### config.mk
export PLATFORM = asap7
export DESIGN_NAME = config_initiator
export DESIGN_NICKNAME = d
export VERILOG_FILES = /design/src/rtl/config_initiator.sv
export SDC_FILE = /design/constraint.sdc
export NUM_CORES = 1
export LEC_CHECK = 0
export BUFFER_PORTS_ARGS = -buffer_cell BUFx2_ASAP7_75t_R
export CORE_MARGIN = 1
export CORE_UTILIZATION = 44
export CORNER = BC
export CTS_CLUSTER_DIAMETER = 10
export DETAILED_ROUTE_END_ITERATION = 10
export GPL_TIMING_DRIVEN = 0
export HOLD_SLACK_MARGIN = 5.0
export PLACE_DENSITY = 0.7
export SETUP_SLACK_MARGIN = 30.0
export SYNTH_ARGS = -nofsm -noshare
export SYNTH_HDL_FRONTEND = slang
export SYNTH_SLANG_ARGS = --single-unit
export TNS_END_PERCENT = 50
### constraint.sdc
# times in ps, capacitances in fF
create_clock -name clk_config -period 747 [get_ports clk_config]
set_input_delay 224.1 -clock clk_config [delete_from_list [all_inputs] [get_ports clk_config]]
set_output_delay 224.1 -clock clk_config [all_outputs]
set_load 1 [all_outputs]
### src/rtl/config_initiator.sv
`default_nettype none
// ============================================================================
// Module   : config_initiator
// Purpose  : Host-side initiator for the node configuration protocol. It packs
//            host write / read-request commands into config flits, injects
//            them into the NoC under credit flow control, and matches the
//            returning read-response flit against the single outstanding read.
// Ports    : clk_config, rst_n            clock, async active-low reset
//            cmd_*                         host command bus (valid/ready)
//            flit_out_we/wdata/credit      NoC injection port + credit return
//            flit_in_we/wdata/credit       NoC ejection port + credit return
//            rsp_valid/ready/data/timeout  read result handshake
//            busy, stray_cnt, credit_err   status
// Revision : 1.0  initial release
// ============================================================================
module config_initiator #(
   parameter int FW      = 59,
   parameter int FTW     = 3,
   parameter int ATW     = 3,
   parameter int CAW     = 15,
   parameter int CDW     = 21,
   parameter int XW      = 4,
   parameter int YW      = 4,
   parameter int CREDITS = 4,
   parameter int TIMEOUT = 1024
) (
   input  logic           clk_config,
   input  logic           rst_n,
   input  logic           cmd_valid,
   output logic           cmd_ready,
   input  logic           cmd_rw,
   input  logic [XW-1:0]  cmd_x,
   input  logic [YW-1:0]  cmd_y,
   input  logic [ATW-1:0] cmd_atype,
   input  logic [CAW-1:0] cmd_addr,
   input  logic [CDW-1:0] cmd_wdata,
   output logic           flit_out_we,
   output logic [FW-1:0]  flit_out_wdata,
   input  logic           flit_out_credit,
   input  logic           flit_in_we,
   input  logic [FW-1:0]  flit_in_wdata,
   output logic           flit_in_credit,
   output logic           rsp_valid,
   input  logic           rsp_ready,
   output logic [CDW-1:0] rsp_data,
   output logic           rsp_timeout,
   output logic           busy,
   output logic [7:0]     stray_cnt,
   output logic           credit_err
);

   localparam int PADW = FW - (FTW + XW + YW + ATW + CAW + CDW);
   localparam int CW   = $clog2(CREDITS + 1);
   localparam int TW   = (TIMEOUT > 1) ? $clog2(TIMEOUT) : 1;

   localparam logic [FTW-1:0] T_WR  = FTW'(3'b100);
   localparam logic [FTW-1:0] T_RD  = FTW'(3'b101);
   localparam logic [FTW-1:0] T_RSP = FTW'(3'b110);

   typedef enum logic [1:0] {
      S_IDLE = 2'd0,
      S_WAIT = 2'd1,
      S_RSP  = 2'd2
   } state_t;

   state_t          state;
   logic [CW-1:0]   credit;
   logic [TW-1:0]   tcnt;
   logic [XW-1:0]   lat_x;
   logic [YW-1:0]   lat_y;
   logic [ATW-1:0]  lat_atype;
   logic [CAW-1:0]  lat_addr;

   // Field views of the ejected flit
   logic [FTW-1:0]  in_type;
   logic [XW-1:0]   in_x;
   logic [YW-1:0]   in_y;
   logic [ATW-1:0]  in_atype;
   logic [CAW-1:0]  in_addr;
   logic [CDW-1:0]  in_data;
   logic            unused_pad;

   assign in_type  = flit_in_wdata[FW-1 -: FTW];
   assign in_x     = flit_in_wdata[FW-FTW-1 -: XW];
   assign in_y     = flit_in_wdata[FW-FTW-XW-1 -: YW];
   assign in_atype = flit_in_wdata[FW-FTW-XW-YW-1 -: ATW];
   assign in_addr  = flit_in_wdata[FW-FTW-XW-YW-ATW-1 -: CAW];
   assign in_data  = flit_in_wdata[PADW+CDW-1 -: CDW];
   assign unused_pad = ^flit_in_wdata[PADW-1:0];

   logic            accept;
   logic            match;
   logic [FW-1:0]   new_flit;

   assign cmd_ready = (state == S_IDLE) && (credit != '0);
   assign accept    = cmd_valid && cmd_ready;

   // Only the one outstanding read can be matched; everything else is stray.
   assign match = (state == S_WAIT) && flit_in_we && (in_type == T_RSP) &&
                  (in_x == lat_x) && (in_y == lat_y) &&
                  (in_atype == lat_atype) && (in_addr == lat_addr);

   // Read requests carry a zero data field.
   assign new_flit = {cmd_rw ? T_RD : T_WR, cmd_x, cmd_y, cmd_atype, cmd_addr,
                      cmd_rw ? {CDW{1'b0}} : cmd_wdata, {PADW{1'b0}}};

   assign rsp_valid = (state == S_RSP);
   assign busy      = (state != S_IDLE);

   always_ff @(posedge clk_config or negedge rst_n) begin
      if (!rst_n) begin
         state          <= S_IDLE;
         credit         <= CW'(CREDITS);
         credit_err     <= 1'b0;
         tcnt           <= '0;
         lat_x          <= '0;
         lat_y          <= '0;
         lat_atype      <= '0;
         lat_addr       <= '0;
         flit_out_we    <= 1'b0;
         flit_out_wdata <= '0;
         flit_in_credit <= 1'b0;
         rsp_data       <= '0;
         rsp_timeout    <= 1'b0;
         stray_cnt      <= 8'd0;
      end else begin
         flit_out_we <= accept;
         if (accept) begin
            flit_out_wdata <= new_flit;
         end

         // Every ejected flit is consumed immediately, so its credit goes back
         // unconditionally one cycle later.
         flit_in_credit <= flit_in_we;

         // Simultaneous accept and credit return cancel out.
         if (accept && !flit_out_credit) begin
            credit <= credit - CW'(1);
         end else if (!accept && flit_out_credit) begin
            if (credit == CW'(CREDITS)) begin
               credit_err <= 1'b1;
            end else begin
               credit <= credit + CW'(1);
            end
         end

         if (flit_in_we && !match && (stray_cnt != 8'hFF)) begin
            stray_cnt <= stray_cnt + 8'd1;
         end

         case (state)
            S_IDLE: begin
               if (accept && cmd_rw) begin
                  lat_x     <= cmd_x;
                  lat_y     <= cmd_y;
                  lat_atype <= cmd_atype;
                  lat_addr  <= cmd_addr;
                  tcnt      <= '0;
                  state     <= S_WAIT;
               end
            end
            S_WAIT: begin
               // Match has priority over a coincident timeout.
               if (match) begin
                  rsp_data    <= in_data;
                  rsp_timeout <= 1'b0;
                  state       <= S_RSP;
               end else if (tcnt == TW'(TIMEOUT - 1)) begin
                  rsp_data    <= '0;
                  rsp_timeout <= 1'b1;
                  state       <= S_RSP;
               end else begin
                  tcnt <= tcnt + TW'(1);
               end
            end
            S_RSP: begin
               if (rsp_ready) begin
                  state <= S_IDLE;
               end
            end
            default: state <= S_IDLE;
         endcase
      end
   end

endmodule
`default_nettype wire
After elaboration in Yosys (flattened, before gate mapping)
Index checks and enable logic that the tools add are counted.
- add/sub/neg operators: 4
- equal/unequal tests: 16
- reduce and logical (&&, ||, !) cells: 28
- muxes and demuxes: 18
- bitwise logic cells: 1
- operators by type and width (operator ; count):
    $mux 21 ; 3
    $mux 10 ; 3
    $pmux 10 s2 ; 1
    $eq 15x15->1 ; 1
    $logic_and 1x1->1 ; 13
    $add 10x1->10 const B ; 1
    $eq 10x10->1 const B ; 1
    $mux 3 ; 3
    $add 8x1->8 const B ; 1
    $eq 4x4->1 ; 2
    $mux 2 ; 4
    $ne 8x8->1 const B ; 1
    $reduce_bool 2->1 ; 4
    $eq 3x3->1 const B ; 2
    $ne 2x2->1 const B ; 3
    $pmux 2 s3 ; 1
    $reduce_and 2->1 ; 3
    $reduce_and 3->1 ; 2
    $ne 2x1->1 const B ; 2
    $reduce_and 4->1 ; 1
    $add 3x1->3 const B ; 1
    $eq 3x3->1 ; 1
    $logic_not 1->1 ; 3
    $mux 1 ; 3
    7 further kinds ; 7
- logic and storage cells: 81
- output and inout bits: 95
- input port bits: 113
- bits in registers: 124

Logic depth before layout (Yosys ltp)
Gate-level depths: netlist of the first run.
- word-level depth: 10
- depth in mapped cells: 8
- mapped depth without buffers: 6

Least setup slack after synthesis of the first run
Ideal clock, no wire load.
- path kind: in2reg
- start point: in flit_in_wdata[42]
- end point: reg rsp_data[10]
- setup time: 14.7 ps
- setup slack: 347.0 ps
- arrival time: 385.3 ps
- stages on the path: 7
- path buffers: 2
- cell sequence: XOR2x2 > AND4x1 > AND5x1 > AND4x1 > BUFx3 > BUFx2 > AO22x2
- word-level cells in the longest chain between the ends: 4
- elaborated cells on any way between the ends: 5
- those cells by class: eq/ne (1); mux (1); reduce/logical (3)
- ends and longest elaborated chain (what ; line ; source):
    from (decl) ; 41 ; input logic [FW-1:0] flit_in_wdata,
    $eq 15x15->1 * ; 101 ; (in_atype == lat_atype) && (in_addr == lat_addr);
    $logic_and 1x1->1 * ; 101 ;
    $reduce_bool 2->1 (no source line) ; - ;
    $reduce_and 2->1 (no source line) ; - ;
    to (signal assigned) ; 165 ; rsp_data <= in_data;
    to (decl) ; 45 ; output logic [CDW-1:0] rsp_data,
Every way passes the cells marked *; elsewhere a longest branch is shown, timed or not.
A chain may end at the register's enable or synchronous reset.

Final worst setup path of the first run
- start point: reg credit[0]
- end point: out cmd_ready
- word-level cells in the longest chain between the ends: 2
- ends and longest elaborated chain (what ; line ; source):
    from (decl) ; 67 ; logic [CW-1:0] credit;
    from (signal assigned) ; 113 ; credit <= CW'(CREDITS);
    from (signal assigned) ; 138 ; credit <= credit - CW'(1);
    from (signal assigned) ; 143 ; credit <= credit + CW'(1);
    $reduce_bool 3->1 ; 95 ; assign cmd_ready = (state == S_IDLE) && (credit != '0);
    $logic_and 1x1->1 ; 95 ;
    to (decl) ; 30 ; output logic cmd_ready,
Every way passes these cells.

==> run summary, run 1 <==
The smallest clock period supported by the final layout is computed as 462 ps. The clock arrives with 4.70 ps of skew. Summing the areas of all compound-gate instances in the mapped netlist gives 16.3% of the synthesized area. The final count of hold timing violations is 0.

The cell count after synthesis came out at 600. The average vias per placed instance is 6.39. The worst IR drop on VDD came out at 2.58 mV. TritonCTS built the clock tree.

Once layout is complete, the cells apart from fillers number 1057. The sequential share of the synthesized area came out at 52.7%. The internal power component came out at 740 uW.

Along the worst path, the maximum fanout reaches 10. In this run switching power makes up 32.4% of total power. The switching power is 354 uW.

Global routing finished with a remaining overflow of 0. The die outline height came out at 16.2 um. Summing all multi-input logic gate instances after layout gives 34.4 sq um. Entering global routing, the biggest net connects 59 pins. The width of the chip came out at 16.2 um. The first-pass GRT wire length came out at 3310 um. Fill cells in the final layout number 1150. The number of clock buffers inserted by TritonCTS came out at 17. The proportion of register bits with asynchronous set or reset after synthesis is 100%. The hold buffer count at CTS came out at 0. The sum of net half-perimeters after detailed placement is 1600 um.

The count of vias placed by the detailed router came out at 6749. The global router's overall resource usage came out at 9.88%. Among all cell types in the netlist, the one instantiated most often is DFFASRHQNx1_ASAP7_75t_R.

The detailed router finished its first iteration with 135 violations. The worst min-delay path class is reg2reg. The H-tree generated during clock tree synthesis spans 4 levels.

The worst setup slack before clock tree synthesis is 312 ps. Once layout is complete, the utilization of the core stands at 58.9%. The share of synthesized area in the top cell type comes to 52.7%.

The CTS sink count came out at 123. After detailed routing, the average wire length per cell comes to 1.95 um. The placer congestion estimate is 0.575. The portion of total power attributed to the clock network came out at 25.9%. The XOR/XNOR share of the synthesized area came out at 3.44%. The commonest cells after synthesis are DFFASRHQNx1_ASAP7_75t_R, INVx1_ASAP7_75t_R, AO21x1_ASAP7_75t_R. STA classifies the critical path startpoint as a flip-flop. The final period utilization came out at 61.9%. The synthesized cell area came out at 88.5 sq um. The power density over cell area is 9360 nW/um^2. For this run, design rule violations remaining after detail routing come to 0.

The via count of the first global-routing pass is 6510. The total number of yosys warnings came out at 1. The post-layout net count came out at 1053. The setup TNS after final layout came out at 0 ps. Averaged over all synthesized cells, the footprint is 0.148 sq um.

The synthesis-stage register bit count is 123. The layout overhead on the synthesized area came out at 32.1%. The worst setup path is of the reg2out kind. The worst hold slack across all endpoints is 38.0 ps. The first-pass detailed-route iteration total is 3.

The worst-case setup margin in the final layout is 285 ps. The number of failing setup endpoints in the final timing report came out at 0. The worst pin sits at a relative slew slack of 67.7%. Clock tree synthesis selected as its root buffer the cell BUFx4_ASAP7_75t_R. STA classifies the critical path endpoint as an output port. Summed over all cells, the static leakage comes to 58.6 nW. In this run the count of I/O pins placed on the die edge is 208.

Clock latency on the worst-skew pair, taken at its later pin, is 62 ps. For this configuration, the core starts out at a cell density of 44.6%. The flow ran to the end, and the final reports show no timing, DRC or antenna violations. The count of standard-cell rows is 52. The required time of the worst setup path came out at 523 ps. The max-capacitance violation count came out at 0. The biggest area contributor in the post-synthesis netlist is DFFASRHQNx1_ASAP7_75t_R. The fraction of final layout cells sized beyond drive strength 1 is 36.3%. The number of placed instances, taps included is 1025. The clock passes through at most 2 buffers. The share of synthesized cell area in full adder, half adder and majority cells came out at 0%. The core region is 199 sq um. The quantity of gates resized following cts is 0. The final wirelength came out at 2060 um. The total count of max-transition violations in the final report came out at 0.

The fraction of power consumed by combinational cells is 37.1%. The number of setup buffers added after CTS came out at 0. In the post-synthesis netlist, the biggest area contributors are DFFASRHQNx1_ASAP7_75t_R, AO21x1_ASAP7_75t_R, AND3x1_ASAP7_75t_R. The transition time at the pin with the least slew margin came out at 103 ps. The fraction of the mapped netlist area in simple logic gates is 19.1%.

The most used flip-flop cell after synthesis is DFFASRHQNx1_ASAP7_75t_R. The total die area is 262 sq um. The number of distinct library cells after synthesis came out at 37. The arrival time reported for the critical path endpoint is 238 ps. The sequential power share is 37.0%. The number of port buffers is 188. The combinational family with the most area after synthesis is simple AND/OR/NAND/NOR gates. Setup repair after global routing left no endpoint under its margin. The number of antenna diodes in the final layout is 0. The achievable frequency is 2160 MHz. The post-detailed-route count of antenna-violating nets is 0. Registers take 46.6 sq um. The clock slew seen by the registers of the worst setup and hold paths is 11 ps.
-- routing by layer --
metal | wire (um) | GRT usage, % | up-vias
M1 | - | - | 2547
M2 | 750 | 21.6 | 3636
M3 | 934 | 18.3 | 440
M4 | 255 | 5.36 | 124
M5 | 124 | 3.72 | 2
M6 | 0 | 0 | 0
M7 | 0 | 0 | -
-- layout by cell type, fill, tap and decap left out, types with 9 or more instances in the layout --
cell,synthesis,routed
BUFx10_ASAP7_75t_R,0,16
TIEHIx1_ASAP7_75t_R,1,123
OA211x2_ASAP7_75t_R,9,9
XOR2x2_ASAP7_75t_R,12,12
AO21x1_ASAP7_75t_R,76,76
NOR2x1_ASAP7_75t_R,34,34
INVx1_ASAP7_75t_R,99,99
DFFASRHQNx1_ASAP7_75t_R,123,123
AO22x2_ASAP7_75t_R,20,20
AND3x1_ASAP7_75t_R,55,55
TIELOx1_ASAP7_75t_R,1,10
AND5x1_ASAP7_75t_R,9,9
OR3x1_ASAP7_75t_R,11,11
AND4x1_ASAP7_75t_R,20,20
NAND2x1_ASAP7_75t_R,27,27
OR2x2_ASAP7_75t_R,11,11
BUFx2_ASAP7_75t_R,36,226
-- worst paths after layout --
check	slack [ps]	end	cells past startpoint	startpoint
setup / recovery	285	cmd_ready	6	credit[0]
hold / removal	38	credit_err	1	credit_err
setup reg to reg	493	rsp_data[14]	7	state[0]
hold reg to reg	38	credit_err	1	credit_err
max in group asynchronous	502	credit[2]	2	rst_n
min in group asynchronous	165	stray_cnt[1]	1	rst_n
-- flip-flops by register name, summed over array words and instances, names as in the netlist --
register / cells
credit: 3
credit_err: 1
flit_in_credit: 1
flit_out_wdata: 49
flit_out_we: 1
lat_addr: 15
lat_atype: 3
lat_x: 4
lat_y: 4
rsp_data: 21
rsp_timeout: 1
state: 2
stray_cnt: 8
tcnt: 10
-- area by class of cell --
class,count,area share (%)
plain buffers,40,2.64
clock buffers,25,3.97
clock inverters,7,0.536
inverters,99,3.70
multi-input cells,336,29.4
flip-flops and latches,123,39.9
well taps,104,2.59
tie cells,133,4.98
repair buffers,190,12.3
-- stage by stage --
stage               area [sq um]  power (mW)
floorplan                   94.3       0.700
global placement             111       0.811
detailed placement           112       0.815
CTS                          117        1.10
global route                 117        1.13
finish                       117        1.09
-- cells by family (layout without fill, tap and decap cells) --
group | Yosys count | after routing
AOI/OAI and AO/OA | 134 | 134
other | 2 | 133
and+or+nand+nor | 183 | 183
buffers and inverters | 139 | 361
xor gates and xnor gates | 19 | 19
DFF | 123 | 123
-- power by group through the flow --
stage,registers (mW),logic [mW],clock network (mW)
6_report,0.405,0.406,0.283
5_1_grt,0.411,0.428,0.295
4_1_cts,0.405,0.408,0.287
3_5_place_dp,0.409,0.406,0
3_3_place_gp,0.410,0.402,0
2_1_floorplan,0.401,0.299,0
-- critical path, cell delays in order, from the launching register on --
cell and delay [ps]:
DFFASRHQNx1_ASAP7_75t_R 39, BUFx2_ASAP7_75t_R 24, NAND3x1_ASAP7_75t_R 19, BUFx2_ASAP7_75t_R 29, BUFx2_ASAP7_75t_R 29, AND3x1_ASAP7_75t_R 20
BUFx2_ASAP7_75t_R 15
Power figures use the tool's default switching activity.
==> inputs of run 2 (changes only) <==
--- a/config.mk
+++ b/config.mk
@@ -5,6 +5,7 @@
 export SDC_FILE = /design/constraint.sdc
 export NUM_CORES = 1
 export LEC_CHECK = 0
+export ABC_AREA = 1
 export BUFFER_PORTS_ARGS = -buffer_cell BUFx2_ASAP7_75t_R
 export CORE_MARGIN = 1
 export CORE_UTILIZATION = 44
@@ -13,7 +14,7 @@
 export DETAILED_ROUTE_END_ITERATION = 10
 export GPL_TIMING_DRIVEN = 0
 export HOLD_SLACK_MARGIN = 5.0
-export PLACE_DENSITY = 0.7
+export PLACE_DENSITY = 0.72
 export SETUP_SLACK_MARGIN = 30.0
 export SYNTH_ARGS = -nofsm -noshare
 export SYNTH_HDL_FRONTEND = slang
==> constraint.sdc (replaced) <==
# times in ps, capacitances in fF
create_clock -name clk_config -period 390 [get_ports clk_config]
set_input_delay 117 -clock clk_config [delete_from_list [all_inputs] [get_ports clk_config]]
set_output_delay 117 -clock clk_config [all_outputs]
set_load 1 [all_outputs]
==> run 2 against run 1 <==
- total power rose by 120%
- largest cell class unchanged
- first-iteration DRC count decreased by 6.7%
- die area is 13% higher
- sequential cell count unchanged
==> run summary, run 2 <==
The total count of max-transition violations in the final report came out at 0. The quantity of gates resized following cts is 0. The achievable frequency came out at 3320 MHz.

Using the TritonRoute via totals, the vias-per-cell ratio works out to 5.95. On the worst path, the slowest cell contributes a delay of 51 ps. The maximum buffer depth of the clock tree came out at 2.

Summed over all layers, the routed wires come to 2120 um. TritonCTS built the clock tree. For the pin with the worst max-slew slack, the measured transition is 85.9 ps. The top cell types in the final layout, fill and taps aside, are BUFx2_ASAP7_75t_R, DFFASRHQNx1_ASAP7_75t_R, TIEHIx1_ASAP7_75t_R. The largest driver fanout on the critical path came out at 4. In the final layout, the registers with the most flip-flops are flit_out_wdata x49, rsp_data x21, lat_addr x15.

The worst relative slew slack is 73.2%. Buffers placed on the I/O ports in this run total 188. The utilization of the core after routing came out at 58.2%. The sequential share of the synthesized area came out at 46.0%. The post-layout net count is 1187. The fraction of final layout cells sized beyond drive strength 1 is 29.8%.

The antenna cell count is 0. Setup repair after global routing left no endpoint under its margin. The average wire per standard cell came out at 1.77 um. The critical path goes through AND2x2 > AO21x2 > INVx1 > BUFx2. IR analysis of the VDD net gives a maximum drop of 5.32 mV. STA puts the critical path data required time at 273 ps. The synthesis-stage register bit count is 123.

The CTS sink count came out at 123. The count of filler cells inserted in the layout is 1278. The latest clock arrival within the worst-skew pair came out at 63 ps. The starting density of the core came out at 45.2%. The via count of the first global-routing pass was 6810.

The flow ran to the end, and the final reports show no timing, DRC or antenna violations. Setup violations remaining at the end of the flow were counted as 0. The total number of yosys warnings came out at 1. The worst-case setup margin in the final layout is 88.7 ps.

At the end of routability-driven placement, the weighted congestion stood at 0.538. The commonest cells after synthesis are DFFASRHQNx1_ASAP7_75t_R, INVx1_ASAP7_75t_R, NOR2x1_ASAP7_75t_R. Once the clock tree was built, the setup fixing pass inserted 0 buffers. Buffers inserted to repair hold after CTS numbered 0. The critical register-to-register path endpoint is stray_cnt[3].

Global routing used 8.85% of the available tracks across all layers. The count of standard-cell rows came out at 55. The arrival time reported for the critical path endpoint is 184 ps.

The die is 17.2 um tall. The number of clock buffers added by TritonCTS is 17. The summed area of non-filler cells in the final layout came out at 131 sq um. After technology mapping, the gate count stands at 734. The largest area contributor in the synthesized netlist is DFFASRHQNx1_ASAP7_75t_R.

The worst setup path is of the reg2out kind. In this run the cell area of the synthesized design comes to 101 sq um. The pin count of the biggest net entering global routing is 48. Across all hold checks on the routed design, the worst slack comes to 37.9 ps. The register with the most flip-flops in the layout has 49 of them. The most common cell in the synthesized netlist is DFFASRHQNx1_ASAP7_75t_R. After synthesis, the cell types taking the most area are DFFASRHQNx1_ASAP7_75t_R, NOR2x1_ASAP7_75t_R, NAND2x1_ASAP7_75t_R. The number of distinct library cells after synthesis came out at 34. The final routed DRC violation total is 0.

The clock slew seen by the registers of the worst setup and hold paths came out at 12 ps. The max-capacitance violation count came out at 0. The power density over cell area is 18300 nW/um^2. The tightest min-delay check is of the reg2reg type. The register with the most flip-flops is flit_out_wdata. The final count of hold timing violations was 0. The final period utilization is 77.3%. The cell with the largest stage delay on the worst path is DFFASRHQNx1_ASAP7_75t_R. Counting instances, the worst hold path has a depth of 1. In this run the clock root is driven by a BUFx4_ASAP7_75t_R.

The worst-case register-to-register setup slack came out at 162 ps. The clock arrives with 5.21 ps of skew. STA classifies the critical path startpoint as a flip-flop.

The total die area is 295 sq um. After global routing the overflow that remains totals 0. The most common cell after layout, fill and taps aside is BUFx2_ASAP7_75t_R.

The path with the worst hold slack has its endpoint at rsp_data[6]. In the synthesized netlist the async set-or-reset flop fraction comes to 100%. The share of the synthesized area in the top cell type came out at 46.0%. The wire-length estimate of the detail-placed layout is 1690 um. The CTS H-tree depth came out at 4. The first-pass GRT wire length came out at 3380 um. After routing, the total negative slack on setup checks comes to 0 ps. The floorplan step defined a core boundary enclosing 225 sq um. The post-detailed-route count of antenna-violating nets came out at 0.

The width of the chip is 17.2 um. The critical register-to-register path startpoint is state[1]. The most used flip-flop cell after synthesis is DFFASRHQNx1_ASAP7_75t_R.

The count of vias placed by the detailed router is 7118. Counting I/O delays and the setup requirement, the final critical path takes 301 ps. The count of pins on the block boundary is 208. Averaged over all synthesized cells, the footprint is 0.138 sq um. The worst hold path begins at rsp_data[6]. The post-placement cell area is 125 sq um. The first-pass detailed-route iteration total is 4.

Relative to the synthesized area, the layout overhead comes to 28.8%. OpenSTA, run right after detailed placement, puts the worst setup slack at 101 ps. The type of destination of the critical path is an output port.

The static leakage came out at 65.9 nW. For this block, the initial DRC count from the detailed router was 126. The number of cells on the worst reg-to-reg path is 9.
-- run 2: per-layer routing --
layer	wire [um]	track usage, %	vias up
M7	0	0	-
M6	0	0	0
M5	103	3.43	0
M4	281	4.37	105
M3	919	15.3	456
M2	816	21.0	3764
M1	-	-	2793
-- run 2: cells by family after synthesis --
kind of cell	share of synthesized area, %
simple gates	26.7
buf+inv	9.25
compound gates	15.3
flops	46.0
xor+xnor	2.69
other cells	0.0863
-- run 2: how the worst max path moves through the flow --
stage                            startpoint  slack, ps  cells past startpoint            to
after floorplan           flit_in_wdata[42]        129                      9   rsp_data[0]
after CTS                         credit[0]         85                      4     cmd_ready
final                             credit[0]         89                      4     cmd_ready
after global placement                rst_n         45                      1     credit[2]
after global routing              credit[0]         81                      4     cmd_ready
after detailed placement  flit_in_wdata[50]        101                     11  stray_cnt[2]
-- run 2: stage by stage --
stage          power, mW  cells
6_report            2.39   1197
3_5_place_dp        1.86   1165
4_1_cts             2.40   1197
3_3_place_gp        1.84   1163
5_1_grt             2.48   1197
2_1_floorplan       1.60    865
-- run 2: worst max-delay path: cells and delay by family (launching register included) --
family	cells	cell delay, ps
compound gates	1	23
buf+inv	2	21
flops	1	51
simple gates	1	26
-- run 2: power by group --
group | internal [mW] | switching, mW
logic | 0.501 | 0.539
clock network | 0.316 | 0.231
registers | 0.664 | 0.137
total | 1.48 | 0.907
-- run 2: final cells by class --
cell class | count | area (sq um) | share of cell area [%]
Clock buffer | 20 | 4.07 | 3.12
Clock inverter | 12 | 1.82 | 1.40
Tap cell | 110 | 3.21 | 2.46
Timing Repair Buffer | 190 | 14.4 | 11.0
Inverter | 128 | 5.70 | 4.37
Multi-Input combinational cell | 440 | 45.3 | 34.7
Buffer | 41 | 3.67 | 2.81
Tie cell | 133 | 5.82 | 4.46
Sequential cell | 123 | 46.6 | 35.7
==> inputs of run 3 (changes only) <==
--- a/config.mk
+++ b/config.mk
@@ -14,7 +14,7 @@
 export DETAILED_ROUTE_END_ITERATION = 10
 export GPL_TIMING_DRIVEN = 0
 export HOLD_SLACK_MARGIN = 5.0
-export PLACE_DENSITY = 0.72
+export PLACE_DENSITY = 0.69
 export SETUP_SLACK_MARGIN = 30.0
 export SYNTH_ARGS = -nofsm -noshare
 export SYNTH_HDL_FRONTEND = slang
==> constraint.sdc (replaced) <==
# times in ps, capacitances in fF
create_clock -name clk_config -period 300 [get_ports clk_config]
set_input_delay 90 -clock clk_config [delete_from_list [all_inputs] [get_ports clk_config]]
set_output_delay 90 -clock clk_config [all_outputs]
set_load 1 [all_outputs]
==> run 3 against run 2 <==
- total power rose by 28%
- combinational power is 32% higher
- core utilization down 0.23 points
- sequential cell count unchanged
- final cell count increased by 0.33%
- clock power grew 20%
- via count is 0.48% higher
- non-clock buffer count is 4 higher
- critical path depth did not move
- wire length down 0.47%
- critical endpoint unchanged
- largest power group unchanged
==> run summary, run 3 (same netlist as run 2, synthesis figures left out) <==
TritonCTS built the clock tree. On the final layout, the worst clock skew is 6.64 ps. The total count of max-transition violations in the final report came out at 0. The worst setup path is of the reg2out kind. The first-pass GRT wire length is 3380 um. Leaving out fill and tap cells, the most frequent cells in the layout are BUFx2_ASAP7_75t_R, DFFASRHQNx1_ASAP7_75t_R, TIEHIx1_ASAP7_75t_R.

The placer congestion estimate came out at 0.540. The layout overhead on the synthesized area is 28.3%. The number of port buffers came out at 188. The startpoint identified for the worst register-to-register timing path is state[1]. Using the TritonRoute via totals, the vias-per-cell ratio works out to 5.96.

The pin count of the biggest net entering global routing is 52. The number of clock buffers inserted by TritonCTS came out at 17. The final critical delay including setup and external delays came out at 263 ps. The final period utilization is 87.5%.

The largest registers in the layout are flit_out_wdata x49, rsp_data x21, lat_addr x15. The combined buffer and inverter count along the critical path came out at 2. The detailed-routed wire length on M4 is 266 um. The cell family with the largest share of critical-path delay is flip-flops. The hold buffer count at CTS came out at 0. The number of failing setup endpoints in the final timing report came out at 0. The M3 wirelength from detailed routing came out at 882 um.

In this run the clock root is driven by a BUFx4_ASAP7_75t_R. The worst min-delay path class is in2async. The die outline height came out at 17.2 um. Leaving out fill and tap cells, the most frequent cell in the layout is BUFx2_ASAP7_75t_R. The latest clock arrival within the worst-skew pair is 64 ps. At the placement stage, the worst setup path has a slack of 37.9 ps. The via count of the first global-routing pass is 6751. The critical path goes through AND2x2 > AO21x2 > INVx1 > BUFx2.

The first-pass detailed-route iteration total is 4. Setup repair after global routing left no endpoint under its margin. The count of standard-cell rows came out at 55. The width of the chip is 17.2 um. The worst IR drop on VDD came out at 6.92 mV. The count of pins on the block boundary is 208.

The maximum buffer depth of the clock tree came out at 2. The sort of element at the start of the critical path is a flip-flop. In the routed design, unresolved DRC markers number 0. In this run the worst path has a maximum fanout of 4.

The region available for standard cell placement spans 225 sq um. The clock slew seen by the registers of the worst setup and hold paths is 13 ps. The routed layout has 7152 vias. The worst register-to-register path ends at stray_cnt[3].

The summed area of non-filler cells in the final layout is 130 sq um. The detailed router finished its first iteration with 123 violations. The arrival time reported for the critical path endpoint came out at 173 ps.

The flip-flop count of the largest register, all copies and words added came out at 49. The number of cells on the worst reg-to-reg path came out at 10. The flow ran to the end, and the final reports show no timing, DRC or antenna violations. In this run the number of H-tree levels came out at 4. The register with the most flip-flops is flit_out_wdata. The delay of the slowest cell on the worst path is 43 ps. The achievable frequency came out at 3810 MHz. The worst relative slew slack is 73.0%.

The post-detailed-route count of antenna-violating nets is 0. The final count of hold timing violations is 0. The type of destination of the critical path is an output port.

The sum of net half-perimeters after detailed placement is 1670 um. The static leakage is 65.8 nW. The floorplan step defined a die boundary enclosing 295 sq um. Counting buffers and inverters, the worst setup path is 4 cells deep. The post-layout net count came out at 1191. The transition time at the pin with the least slew margin came out at 86.4 ps. The number of setup buffers added after CTS came out at 3. Dividing total power by cell area gives a power density of 23500 nW/um^2. The slowest stage of the critical path is the DFFASRHQNx1_ASAP7_75t_R cell. The global router's overall resource usage is 8.86%.

The post-placement cell area came out at 125 sq um. The required time of the worst setup path is 210 ps. The post-route netlist has 30.1% of its cells at a drive strength greater than 1. The top layer reached by signal wires is M5. The starting density of the core is 45.2%.

Setup slack closes at 37.5 ps. The detailed-routing wirelength on M2 is 850 um. The total global routing overflow came out at 0. The clock drives 123 sinks. The repair_antennas step left the layout with diodes totalling 0. The final wirelength came out at 2110 um.

The quantity of gates resized following cts came out at 0. The average wire per standard cell is 1.76 um. The worst-case register-to-register setup slack came out at 71 ps. Max-cap violations in this run came to 0.
-- run 3: cell types whose count changed in the layout (fill, tap and decap cells not counted), sizes merged --
cell	before	now
INV	137	141
BUF	251	253
CKINVDC	3	1
-- run 3: power breakdown --
part | internal, mW | switching [mW] | total, mW
logic | 0.661 | 0.704 | 1.37
registers | 0.863 | 0.170 | 1.03
clock network | 0.352 | 0.304 | 0.656
-- run 3: worst max path at each step --
stage	slack, ps	end	start
2_1_floorplan	66	rsp_data[0]	flit_in_wdata[42]
3_3_place_gp	-15	credit[2]	rst_n
3_5_place_dp	38	rsp_data[15]	flit_in_wdata[42]
4_1_cts	30	cmd_ready	state[0]
5_1_grt	32	cmd_ready	credit[0]
6_report	37	cmd_ready	credit[0]
-- run 3: routing by layer --
| metal | vias up | global-route usage, % |
|---|---|---|
| M1 | 2801 | - |
| M2 | 3807 | 21.5 |
| M3 | 440 | 14.7 |
| M4 | 104 | 4.37 |
| M5 | 0 | 3.77 |
| M6 | 0 | 0 |
| M7 | - | 0 |
-- run 3: metrics by stage --
step / hold slack [ps] / util (%) / power [mW] / cells / setup TNS [ps]
after floorplan: 36.0 / - / 2.08 / 865 / 0
after global placement: 37.6 / 55.2 / 2.40 / 1163 / -14.8
after detailed placement: 37.3 / 55.5 / 2.41 / 1165 / 0
after CTS: 31.2 / 57.9 / 3.07 / 1200 / 0
after global routing: 29.3 / 57.9 / 3.17 / 1201 / 0
final: 32.8 / 57.9 / 3.05 / 1201 / 0
-- run 3: area by class of cell --
cell class                 instances  area [sq um]
buffer                            41          3.67
clock buffer                      18          3.44
sequential                       123          46.6
tap                              110          3.21
timing repair buffer             194          14.7
inverter                         128          5.70
multi-input combinational        440          45.3
tie                              133          5.82
fill                            1264          94.5
clock inverter                    14          1.57
